===== src/rtl/pipelined_quality_sorter_if.sv =====
// Event bus of the quality sorter: candidate inputs, threshold, ranked winners and overflow status.
interface pipelined_quality_sorter_if #(
  parameter int unsigned N_INPUTS  = 8,
  parameter int unsigned N_OUTPUTS = 3,
  parameter int unsigned QUAL_W    = 4,
  parameter int unsigned DATA_W    = 16,
  parameter int unsigned IDX_W     = (N_INPUTS > 1) ? $clog2(N_INPUTS) : 1
);
  logic                  in_strobe;
  logic [N_INPUTS-1:0]   in_valid;
  logic [QUAL_W-1:0]     in_quality [N_INPUTS];
  logic [DATA_W-1:0]     in_data    [N_INPUTS];
  logic [QUAL_W-1:0]     min_quality;
  logic                  overflow_clear;

  logic                  out_strobe;
  logic [N_OUTPUTS-1:0]  out_valid;
  logic [QUAL_W-1:0]     out_quality [N_OUTPUTS];
  logic [DATA_W-1:0]     out_data    [N_OUTPUTS];
  logic [IDX_W-1:0]      out_index   [N_OUTPUTS];
  logic                  out_overflow;
  logic [15:0]           overflow_count;

  modport master (
    output in_strobe, in_valid, in_quality, in_data, min_quality, overflow_clear,
    input  out_strobe, out_valid, out_quality, out_data, out_index, out_overflow, overflow_count
  );

  modport slave (
    input  in_strobe, in_valid, in_quality, in_data, min_quality, overflow_clear,
    output out_strobe, out_valid, out_quality, out_data, out_index, out_overflow, overflow_count
  );
endinterface


===== src/rtl/pipelined_quality_sorter.sv =====
// Fully pipelined top-N selector: one argmax stage per output slot, winners in descending quality,
// lowest channel index breaks ties; flags and counts events with more than N_OUTPUTS candidates.
module pipelined_quality_sorter #(
  parameter int unsigned N_INPUTS  = 8,
  parameter int unsigned N_OUTPUTS = 3,
  parameter int unsigned QUAL_W    = 4,
  parameter int unsigned DATA_W    = 16,
  parameter int unsigned IDX_W     = (N_INPUTS > 1) ? $clog2(N_INPUTS) : 1
) (
  input logic                       clk,
  input logic                       reset,
  pipelined_quality_sorter_if.slave bus
);
  localparam int unsigned LATENCY  = N_OUTPUTS + 1;
  localparam int unsigned N_STAGES = LATENCY - 1;
  localparam int unsigned CNT_W    = $clog2(N_INPUTS + 1);
  localparam int unsigned OVF_W    = 16;

  // Candidate set seen by sort stages; index s feeds stage s+1.
  logic [N_INPUTS-1:0]  st_mask [N_STAGES];
  logic [QUAL_W-1:0]    st_qual [N_STAGES][N_INPUTS];
  logic [DATA_W-1:0]    st_data [N_STAGES][N_INPUTS];

  // Result slots per stage; stage 0 holds an empty result.
  logic [N_STAGES:0]    st_strobe;
  logic [N_STAGES:0]    st_ovf;
  logic [N_OUTPUTS-1:0] st_valid [N_STAGES+1];
  logic [QUAL_W-1:0]    st_sq    [N_STAGES+1][N_OUTPUTS];
  logic [DATA_W-1:0]    st_sd    [N_STAGES+1][N_OUTPUTS];
  logic [IDX_W-1:0]     st_si    [N_STAGES+1][N_OUTPUTS];

  logic [OVF_W-1:0]     ovf_count;

  logic [N_INPUTS-1:0]  qual_mask_c;
  logic [CNT_W-1:0]     qual_cnt_c;
  logic [N_STAGES-1:0]  sel_found_c;
  logic [IDX_W-1:0]     sel_idx_c  [N_STAGES];
  logic [QUAL_W-1:0]    sel_qual_c [N_STAGES];
  logic [DATA_W-1:0]    sel_data_c [N_STAGES];
  logic [N_INPUTS-1:0]  sel_rest_c [N_STAGES];

  // Qualification and candidate popcount for the incoming event.
  always_comb begin
    qual_mask_c = '0;
    qual_cnt_c  = '0;
    for (int i = 0; i < N_INPUTS; i++) begin
      qual_mask_c[i] = bus.in_strobe && bus.in_valid[i] && (bus.in_quality[i] >= bus.min_quality);
      qual_cnt_c     = qual_cnt_c + CNT_W'(qual_mask_c[i]);
    end
  end

  // Per-stage argmax; strict compare keeps the lowest index on ties.
  always_comb begin : argmax
    logic              found;
    logic [IDX_W-1:0]  best_idx;
    logic [QUAL_W-1:0] best_qual;
    logic [DATA_W-1:0] best_data;
    found       = 1'b0;
    best_idx    = '0;
    best_qual   = '0;
    best_data   = '0;
    sel_found_c = '0;
    for (int s = 0; s < N_STAGES; s++) begin
      found     = 1'b0;
      best_idx  = '0;
      best_qual = '0;
      best_data = '0;
      for (int i = 0; i < N_INPUTS; i++) begin
        if (st_mask[s][i] && (!found || (st_qual[s][i] > best_qual))) begin
          found     = 1'b1;
          best_idx  = IDX_W'(i);
          best_qual = st_qual[s][i];
          best_data = st_data[s][i];
        end
      end
      sel_found_c[s] = found;
      sel_idx_c[s]   = best_idx;
      sel_qual_c[s]  = best_qual;
      sel_data_c[s]  = best_data;
      sel_rest_c[s]  = st_mask[s] & ~(N_INPUTS'(found) << best_idx);
    end
  end

  always_ff @(posedge clk or posedge reset) begin
    if (reset) begin
      st_strobe <= '0;
      st_ovf    <= '0;
      for (int s = 0; s < N_STAGES; s++) begin
        st_mask[s] <= '0;
        for (int i = 0; i < N_INPUTS; i++) begin
          st_qual[s][i] <= '0;
          st_data[s][i] <= '0;
        end
      end
      for (int s = 0; s <= N_STAGES; s++) begin
        st_valid[s] <= '0;
        for (int j = 0; j < N_OUTPUTS; j++) begin
          st_sq[s][j] <= '0;
          st_sd[s][j] <= '0;
          st_si[s][j] <= '0;
        end
      end
    end else begin
      st_strobe[0] <= bus.in_strobe;
      st_ovf[0]    <= (qual_cnt_c > CNT_W'(N_OUTPUTS));
      st_mask[0]   <= qual_mask_c;
      for (int i = 0; i < N_INPUTS; i++) begin
        st_qual[0][i] <= bus.in_quality[i];
        st_data[0][i] <= bus.in_data[i];
      end
      st_valid[0] <= '0;
      for (int j = 0; j < N_OUTPUTS; j++) begin
        st_sq[0][j] <= '0;
        st_sd[0][j] <= '0;
        st_si[0][j] <= '0;
      end
      for (int s = 1; s <= N_STAGES; s++) begin
        st_strobe[s] <= st_strobe[s-1];
        st_ovf[s]    <= st_ovf[s-1];
        if (s < N_STAGES) begin
          st_mask[s] <= sel_rest_c[s-1];
          st_qual[s] <= st_qual[s-1];
          st_data[s] <= st_data[s-1];
        end
        for (int j = 0; j < N_OUTPUTS; j++) begin
          if (j == s - 1) begin
            st_valid[s][j] <= sel_found_c[s-1];
            st_sq[s][j]    <= sel_qual_c[s-1];
            st_sd[s][j]    <= sel_data_c[s-1];
            st_si[s][j]    <= sel_idx_c[s-1];
          end else begin
            st_valid[s][j] <= st_valid[s-1][j];
            st_sq[s][j]    <= st_sq[s-1][j];
            st_sd[s][j]    <= st_sd[s-1][j];
            st_si[s][j]    <= st_si[s-1][j];
          end
        end
      end
    end
  end

  // Counts on the same edge the overflowed result is registered, so both are visible together.
  always_ff @(posedge clk or posedge reset) begin
    if (reset) begin
      ovf_count <= '0;
    end else if (bus.overflow_clear) begin
      ovf_count <= '0;
    end else if (st_ovf[N_STAGES-1] && (ovf_count != {OVF_W{1'b1}})) begin
      ovf_count <= ovf_count + OVF_W'(1);
    end
  end

  assign bus.out_strobe     = st_strobe[N_STAGES];
  assign bus.out_overflow   = st_ovf[N_STAGES];
  assign bus.out_valid      = st_valid[N_STAGES];
  assign bus.out_quality    = st_sq[N_STAGES];
  assign bus.out_data       = st_sd[N_STAGES];
  assign bus.out_index      = st_si[N_STAGES];
  assign bus.overflow_count = ovf_count;
endmodule


===== src/flat_wrapper.sv =====
// flat-port wrapper written by rule: the top's interface ports become plain ports
module pipelined_quality_sorter_flat 
#(
  parameter int unsigned N_INPUTS  = 8,
  parameter int unsigned N_OUTPUTS = 3,
  parameter int unsigned QUAL_W    = 4,
  parameter int unsigned DATA_W    = 16,
  parameter int unsigned IDX_W     = (N_INPUTS > 1) ? $clog2(N_INPUTS) : 1
)
  (clk, reset, bus_in_strobe, bus_in_valid, bus_in_quality, bus_in_data, bus_min_quality, bus_overflow_clear, bus_out_strobe, bus_out_valid, bus_out_quality, bus_out_data, bus_out_index, bus_out_overflow, bus_overflow_count);
  pipelined_quality_sorter_if #(.N_INPUTS(N_INPUTS), .N_OUTPUTS(N_OUTPUTS), .QUAL_W(QUAL_W), .DATA_W(DATA_W), .IDX_W(IDX_W)) bus_i ();
  input logic clk;
  input logic reset;
  input wire logic [$bits(bus_i.in_strobe)-1:0] bus_in_strobe;
  input wire logic [$bits(bus_i.in_valid)-1:0] bus_in_valid;
  input wire logic [$bits(bus_i.in_quality)-1:0] bus_in_quality;
  input wire logic [$bits(bus_i.in_data)-1:0] bus_in_data;
  input wire logic [$bits(bus_i.min_quality)-1:0] bus_min_quality;
  input wire logic [$bits(bus_i.overflow_clear)-1:0] bus_overflow_clear;
  output wire logic [$bits(bus_i.out_strobe)-1:0] bus_out_strobe;
  output wire logic [$bits(bus_i.out_valid)-1:0] bus_out_valid;
  output wire logic [$bits(bus_i.out_quality)-1:0] bus_out_quality;
  output wire logic [$bits(bus_i.out_data)-1:0] bus_out_data;
  output wire logic [$bits(bus_i.out_index)-1:0] bus_out_index;
  output wire logic [$bits(bus_i.out_overflow)-1:0] bus_out_overflow;
  output wire logic [$bits(bus_i.overflow_count)-1:0] bus_overflow_count;
  assign bus_i.in_strobe = bus_in_strobe;
  assign bus_i.in_valid = bus_in_valid;
  assign bus_i.in_quality = {>>{bus_in_quality}};
  assign bus_i.in_data = {>>{bus_in_data}};
  assign bus_i.min_quality = bus_min_quality;
  assign bus_i.overflow_clear = bus_overflow_clear;
  assign bus_out_strobe = bus_i.out_strobe;
  assign bus_out_valid = bus_i.out_valid;
  assign bus_out_quality = {>>{bus_i.out_quality}};
  assign bus_out_data = {>>{bus_i.out_data}};
  assign bus_out_index = {>>{bus_i.out_index}};
  assign bus_out_overflow = bus_i.out_overflow;
  assign bus_overflow_count = bus_i.overflow_count;
  pipelined_quality_sorter #(.N_INPUTS(N_INPUTS), .N_OUTPUTS(N_OUTPUTS), .QUAL_W(QUAL_W), .DATA_W(DATA_W), .IDX_W(IDX_W)) u_core (.clk(clk), .reset(reset), .bus(bus_i));
endmodule

===== config.mk =====
export PLATFORM = asap7
export DESIGN_NAME = pipelined_quality_sorter_flat
export DESIGN_NICKNAME = d
export VERILOG_FILES = /design/src/rtl/pipelined_quality_sorter_if.sv /design/src/rtl/pipelined_quality_sorter.sv /design/src/flat_wrapper.sv
export SDC_FILE = /design/constraint.sdc
export NUM_CORES = 1
export LEC_CHECK = 0
export BUFFER_PORTS_ARGS = -buffer_cell BUFx2_ASAP7_75t_R
export CELL_PAD_IN_SITES_DETAIL_PLACEMENT = 2
export CELL_PAD_IN_SITES_GLOBAL_PLACEMENT = 2
export CORE_AREA = 1.5 1.5 34 34.2
export CORNER = BC
export CTS_CLUSTER_SIZE = 10
export DETAILED_ROUTE_END_ITERATION = 7
export DIE_AREA = 0 0 35.5 35.7
export MAX_ROUTING_LAYER = M5
export PLACE_DENSITY = 0.89
export SETUP_SLACK_MARGIN = 50.0
export SLEW_MARGIN = 20
export SYNTH_ARGS = -nofsm -noshare
export SYNTH_HDL_FRONTEND = slang
export SYNTH_SLANG_ARGS = --single-unit

===== constraint.sdc =====
# times in ps, capacitances in fF
create_clock -name clk -period 4330 [get_ports clk]
set_input_delay 649.5 -clock clk [delete_from_list [all_inputs] [get_ports clk]]
set_output_delay 649.5 -clock clk [all_outputs]
set_load 2 [all_outputs]

==> impl_metrics.tcl, run 1 <==
set metrics [dict create \
    ctsResizeCount 0 \
    overflow 0 \
    synth_ff_type "DFFASRHQNx1" \
    tns_ps 0 \
    syn_area_um2 427.9 \
    io_pins 266 \
    synthAdderAreaFrac_pct 1.274 \
    antenna_cells 0 \
    die_w_um 35.50 \
    cts_tree "built" \
    core-area_mm2 0.001052 \
    finalHoldViolCount 0 \
    period_minus_slack_ps 1150 \
    utilization_pct 47.38 \
    cp_max_fo 28 \
    final_nets 3704 \
    synth-seq-area-share_pct 59.53 \
    synthXorXnorAreaFrac_pct 0.2249 \
    cts_root_buffer "BUFx8" \
    p_leak_nw 211.8 \
    holdWs_ps 26.20 \
    die_y_um 35.70 \
    dr.pass1.iters 6 \
    cp_common_cell "OAI21x1" \
    tightestPinTransition_ps 339.2 \
    cts-buffers-inserted 77 \
    clock_skew_ps 8.535 \
    rsz0062_at_grt "false" \
    routed_wl_um 12050 \
    avgRoutedWirePerCell_um 3.144 \
    grt_pass1_vias 26920 \
    synth_seq_cells 672 \
    clock_path_buffers 3 \
    dp_hpwl_um 8627 \
    design_area_um2 498.2 \
    gr-usage-all-layers_pct 14.55 \
    max_freq_mhz 869.4 \
    hold_class "reg2reg" \
    crit_arrival_ps 1218 \
    critPathTopFamily "compound AO/OA/AOI/OAI gates" \
    synth-simple-area-share_pct 10.22 \
    maxCapViolCount 0 \
    gp_congestion 0.6478 \
    cp.required_ps 4398 \
    critPathSlowestCell "DFFASRHQNx1" \
    start_util_pct 40.70 \
    vdd_drop_max_mv 0.5509 \
    rows 120 \
    status "complete, but fails checks" \
    critPathKind "reg2reg" \
    grt_max_degree 122 \
    async_reset_ff_share_pct 100.0 \
    r2r_slack_ps 3180 \
    clk_pin_slew_ps 9 \
    syn_to_final_growth_pct 16.42 \
    grt_pass1_wl_um 17420 \
    clkSinkCount 672 \
    violations "slew limit" \
    synth_comb_area_leader "compound AO/OA/AOI/OAI gates" \
    dp_slack_ps 3213 \
    antenna_left 0 \
    ys_warn_count 1 \
    min_period_over_period_pct 26.56 \
    drt_iter0_markers 998 \
    postCtsSetupBuffers 0 \
    p_per_area_mw_per_mm2 1243 \
    ctsHtreeMaxLevel 3 \
    crit_path_end_kind "flip-flop" \
    fill_cells 6204 \
    synth.avg_cell_area_um2 0.1594 \
    drc 0 \
    route.vias.total 28710 \
    synth-compound-area-share_pct 19.35 \
    maxSlewHeadroom_pct -6.013 \
    critPathBufInv 1 \
    critical_path.startpoint_type "flip-flop" \
    synthCells 2685 \
    port-buffer-count 265 \
    holdBufCountCts 0 \
    clk_latency_ps 79 \
    synthDistinctLibCells 46 \
    dieArea_mm2 0.001267 \
    maxSlewViolCount 48 \
    placed_cell_area_um2 472.2 \
    drive_above_1_share_pct 22.03 \
    cp_slowest_stage_delay_ps 97 \
    setup_ws_ps 3180 \
    setup_viol 0 \
    via_per_inst 7.489 \
]
power by group:
part           switching [mW]  internal [mW]  total [mW]
clock                  0.0973          0.160       0.257
sequential             0.0144          0.215       0.230
combinational          0.0741         0.0581       0.132
total                   0.186          0.433       0.619
area by class of cell:
type                       count  area (um2)  area share, %
multi-input combinational   1242       132.9          26.69
clock buffer                  80       24.35          4.888
tie                          672       29.39          5.900
timing repair buffer         277       21.01          4.217
inverter                     585       25.68          5.154
clock inverter                 4       1.283         0.2576
tap                          301       8.777          1.762
sequential                   672       254.7          51.14
sequential cells by signal (all words and copies together) (netlist names), 12 cells and up:
name / count
u_core.st_sd: 48
u_core.st_data: 384
u_core.bus.out_quality: 12
u_core.st_sq: 12
u_core.bus.overflow_count: 16
u_core.st_mask: 24
u_core.st_qual: 96
u_core.bus.out_data: 48
worst reg2reg max path: stages, from the launching register on:
cell and delay [ps]:
DFFASRHQNx1 97, NOR2x1 43, OAI22x1 21, AOI21x1 19, OAI21x1 59, AO21x1 34, AOI22x1 13, AO221x1 41
NAND2x1 61, AO221x1 38, OA21x2 24, AO21x1 76, AO211x2 42, AO221x1 35, AOI21x1 40, BUFx10 35
OAI21x1 16, OAI22x1 19, OA21x2 29, OR3x1 26, AO33x2 31, AO33x2 37, OAI21x1 71, AO211x2 42
AO33x2 21, AO22x2 45, OAI21x1 70, AO21x2 56
through the flow:
stage / total power, mW / cells
after floorplan: 0.3505 / 3356
final: 0.6193 / 3833
after CTS: 0.6198 / 3832
after detailed placement: 0.3620 / 3748
after global placement: 0.3594 / 3747
after global routing: 0.6355 / 3833
placed cells by master (no fill, tap or decap), drive strengths merged, types with 8 or more instances in the layout:
master and n:
DFFASRHQN 672, OA211 155, AO22 9, AOI211 61
AO211 16, AND2 56, OR2 34, BUF 357
AOI21 38, AO21 285, MAJ 40, OA21 55
INV 586, AND4 11, OR4 11, OR3 124
NAND2 73, AO221 17, NOR2 106, TIEHI 672
AND3 44, NAND3 8, OAI21 34
kinds of logic (layout without fill, tap and decap cells):
| group | Yosys count | after routing |
|---|---|---|
| xor gates and xnor gates | 6 | 6 |
| adders and majority gates | 41 | 41 |
| and+or+nand+nor | 481 | 481 |
| AOI/OAI and AO/OA | 714 | 714 |
| other | 1 | 672 |
| DFF | 672 | 672 |
| buffers and inverters | 770 | 946 |
cell usage after synthesis, drive strengths merged (3+ instances only):
cell       instances  share of area (%)
OA211            155                4.2
OAI22              5               0.17
OA21              55                1.3
OR4               11               0.26
AO22               9               0.28
AO21             285                5.9
OAI21             34               0.93
DFFASRHQN        672                 60
NAND2             73                1.5
OR5                6               0.16
AO33               4               0.14
AND3              44               0.90
AOI211            61                2.5
AND2              56                1.2
AO31               5               0.27
AND5               4               0.11
AO32               4               0.11
OR3              124                2.5
INV              585                6.0
NOR2             106                2.2
AO221             17               0.58
AND4              11               0.26
NAND3              8               0.30
AO211             16               0.87
AO222              3               0.12
XNOR2              6               0.22
BUF              185                3.4
OA31               5               0.26
MAJ               40                1.2
AOI21             38                1.0
AOI221             3               0.14
NOR3               4               0.15
AOI22              5               0.17
OA22               5               0.17
OA33               4               0.14
OR2               34               0.70
path summary, 6_finish.rpt:
kind / end / startpoint / cells past startpoint
min reg2reg: u_core.st_sd[85] / u_core.st_sd[133] / 1
max: u_core.st_sd[67] / u_core.st_mask[8] / 27
max in group asynchronous: u_core.st_data[320] / reset / 6
max reg2reg: u_core.st_sd[67] / u_core.st_mask[8] / 27
min in group asynchronous: u_core.st_data[362] / reset / 2
min: u_core.st_sd[85] / u_core.st_sd[133] / 1
layer usage:
metal  vias up  wire [um]  global-route usage (%)
M1        9655          -                       -
M2       16780       4196                   24.59
M3        1967       6266                   24.28
M4         307       1165                   3.028
M5           0        422                   2.505
M6           0          0                       -
M7           -          0                       -
Note: power is estimated with default switching activity, not from simulation.
==> run 2, diff against run 1 <==
Clock period 4330 ps to 1200 ps, I/O delays scaled along.
==> impl_metrics.tcl, run 2 (synthesis results as in run 1) <==
set metrics [dict create \
    route.vias.total 28300 \
    core-area_mm2 0.001052 \
    cts-buffers-inserted 77 \
    grt_pass1_wl_um 16950 \
    setup_ws_ps 93.58 \
    clock_skew_ps 9.563 \
    syn_to_final_growth_pct 16.59 \
    dieArea_mm2 0.001267 \
    setup_viol 0 \
    grt_max_degree 132 \
    tightestPinTransition_ps 244.6 \
    via_per_inst 7.368 \
    gr-usage-all-layers_pct 14.08 \
    dp_hpwl_um 8456 \
    top_register "u_core.st_data" \
    max_freq_mhz 903.8 \
    ctsHtreeMaxLevel 3 \
    p_per_area_mw_per_mm2 4462 \
    gp_congestion 0.6368 \
    combPwrFrac_pct 21.4 \
    p_leak_nw 212.3 \
    avgRoutedWirePerCell_um 3.059 \
    critical_path.startpoint_type "flip-flop" \
    cp_slowest_stage_delay_ps 96 \
    crit_arrival_ps 1174 \
    status "finished, final reports clean" \
    antenna_left 0 \
    drt_iter0_markers 777 \
    drc 0 \
    clk_pin_slew_ps 9 \
    cp.required_ps 1268 \
    ctsResizeCount 0 \
    antenna_cells 0 \
    die_w_um 35.50 \
    rsz0062_at_grt "false" \
    tns_ps 0 \
    reg_top3 "u_core.st_data x384, u_core.st_qual x96" \
    vdd_drop_max_mv 1.882 \
    crit_path_end_kind "flip-flop" \
    drive_above_1_share_pct 22.20 \
    die_y_um 35.70 \
    setup.worst_path.start "u_core.st_mask[8]" \
    critPathKind "reg2reg" \
    routed_wl_um 11750 \
    port-buffer-count 265 \
    maxSlewHeadroom_pct 23.55 \
    io_pins 266 \
    start_util_pct 40.70 \
    cts_root_buffer "BUFx8" \
    switchingPower_mw 0.6777 \
    dp_slack_ps 116.9 \
    hold_class "reg2reg" \
    pwr-share-seq_pct 37.1 \
    p_int_mw 1.548 \
    final_cell_mix "DFFASRHQNx1 (672), TIEHIx1 (672), INVx1 (580), AO21x1 (265), BUFx2 (265)" \
    clock_path_buffers 3 \
    holdBufCountCts 0 \
    cts_tree "built" \
    clk_latency_ps 81 \
    fill_cells 6233 \
    finalHoldViolCount 0 \
    netSwitchingFraction_pct 30.44 \
    postCtsSetupBuffers 0 \
    final_nets 3711 \
    maxSlewViolCount 0 \
    critPathSlowestCell "DFFASRHQNx1" \
    grt_pass1_vias 27130 \
    rows 120 \
    report.power.total_mw 2.226 \
    dr.pass1.iters 4 \
    overflow 0 \
    period_minus_slack_ps 1106 \
    largest_register_ffs 384 \
    r2r_start "u_core.st_mask[8]" \
    clkSinkCount 672 \
    min_period_over_period_pct 92.20 \
    clockPowerShare_pct 41.5 \
    min_from "u_core.st_sd[134]" \
    maxCapViolCount 0 \
    cp_max_fo 28 \
]
[run 2: path summary, 6_finish.rpt]
check                           slack, ps                           end  cells past startpoint
worst min-delay path                   25              u_core.st_sd[86]                      1
min in group asynchronous             119  u_core.bus.overflow_count[1]                      2
worst max register to register         94              u_core.st_sd[72]                     28
max in group asynchronous             830           u_core.st_data[279]                      4
worst max-delay path                   94              u_core.st_sd[72]                     28
worst min register to register         25              u_core.st_sd[86]                      1
[run 2: stage by stage]
| step | cells | hold slack [ps] | instance area, um2 | util, % |
|---|---|---|---|---|
| floorplan | 3356 | 30.83 | 457.3 | - |
| finish | 3841 | 25.01 | 498.9 | 47.45 |
| global route | 3841 | 25.53 | 498.9 | 47.45 |
| CTS | 3839 | 24.84 | 498.3 | 47.39 |
| global placement | 3754 | 31.14 | 472.6 | 44.95 |
| detailed placement | 3754 | 31.38 | 472.6 | 44.95 |
[run 2: power groups by stage]
stage / combinational [mW] / sequential [mW] / clock (mW)
4_1_cts: 0.473 / 0.826 / 0.930
6_report: 0.477 / 0.826 / 0.924
3_3_place_gp: 0.462 / 0.833 / 0
5_1_grt: 0.498 / 0.829 / 0.959
3_5_place_dp: 0.469 / 0.835 / 0
2_1_floorplan: 0.407 / 0.837 / 0
[run 2: layer usage]
layer	GRT usage, %	vias up	wire length [um]
M7	-	-	0
M3	23.59	1714	6137
M1	-	9670	-
M5	2.754	0	459
M6	-	0	0
M4	2.702	309	1029
M2	23.59	16610	4121
[run 2: worst max-delay path, delay by kind of cell (launching register included)]
kind / cells / cell delay, ps
AO/OA/AOI/OAI: 22 / 755
AND/OR/NAND/NOR: 3 / 117
flip-flops: 1 / 96
buffers and inverters: 2 / 64
adder cells (fa/ha/maj): 1 / 28
[run 2: final cells by class]
cell class	instances	area [um2]	share of cell area, %
Clock inverter	8	2.274	0.4559
Tie cell	672	29.39	5.891
Multi-Input combinational cell	1242	132.9	26.65
Inverter	585	25.72	5.155
Tap cell	301	8.777	1.759
Clock buffer	77	23.39	4.687
Sequential cell	672	254.7	51.06
Timing Repair Buffer	284	21.68	4.346
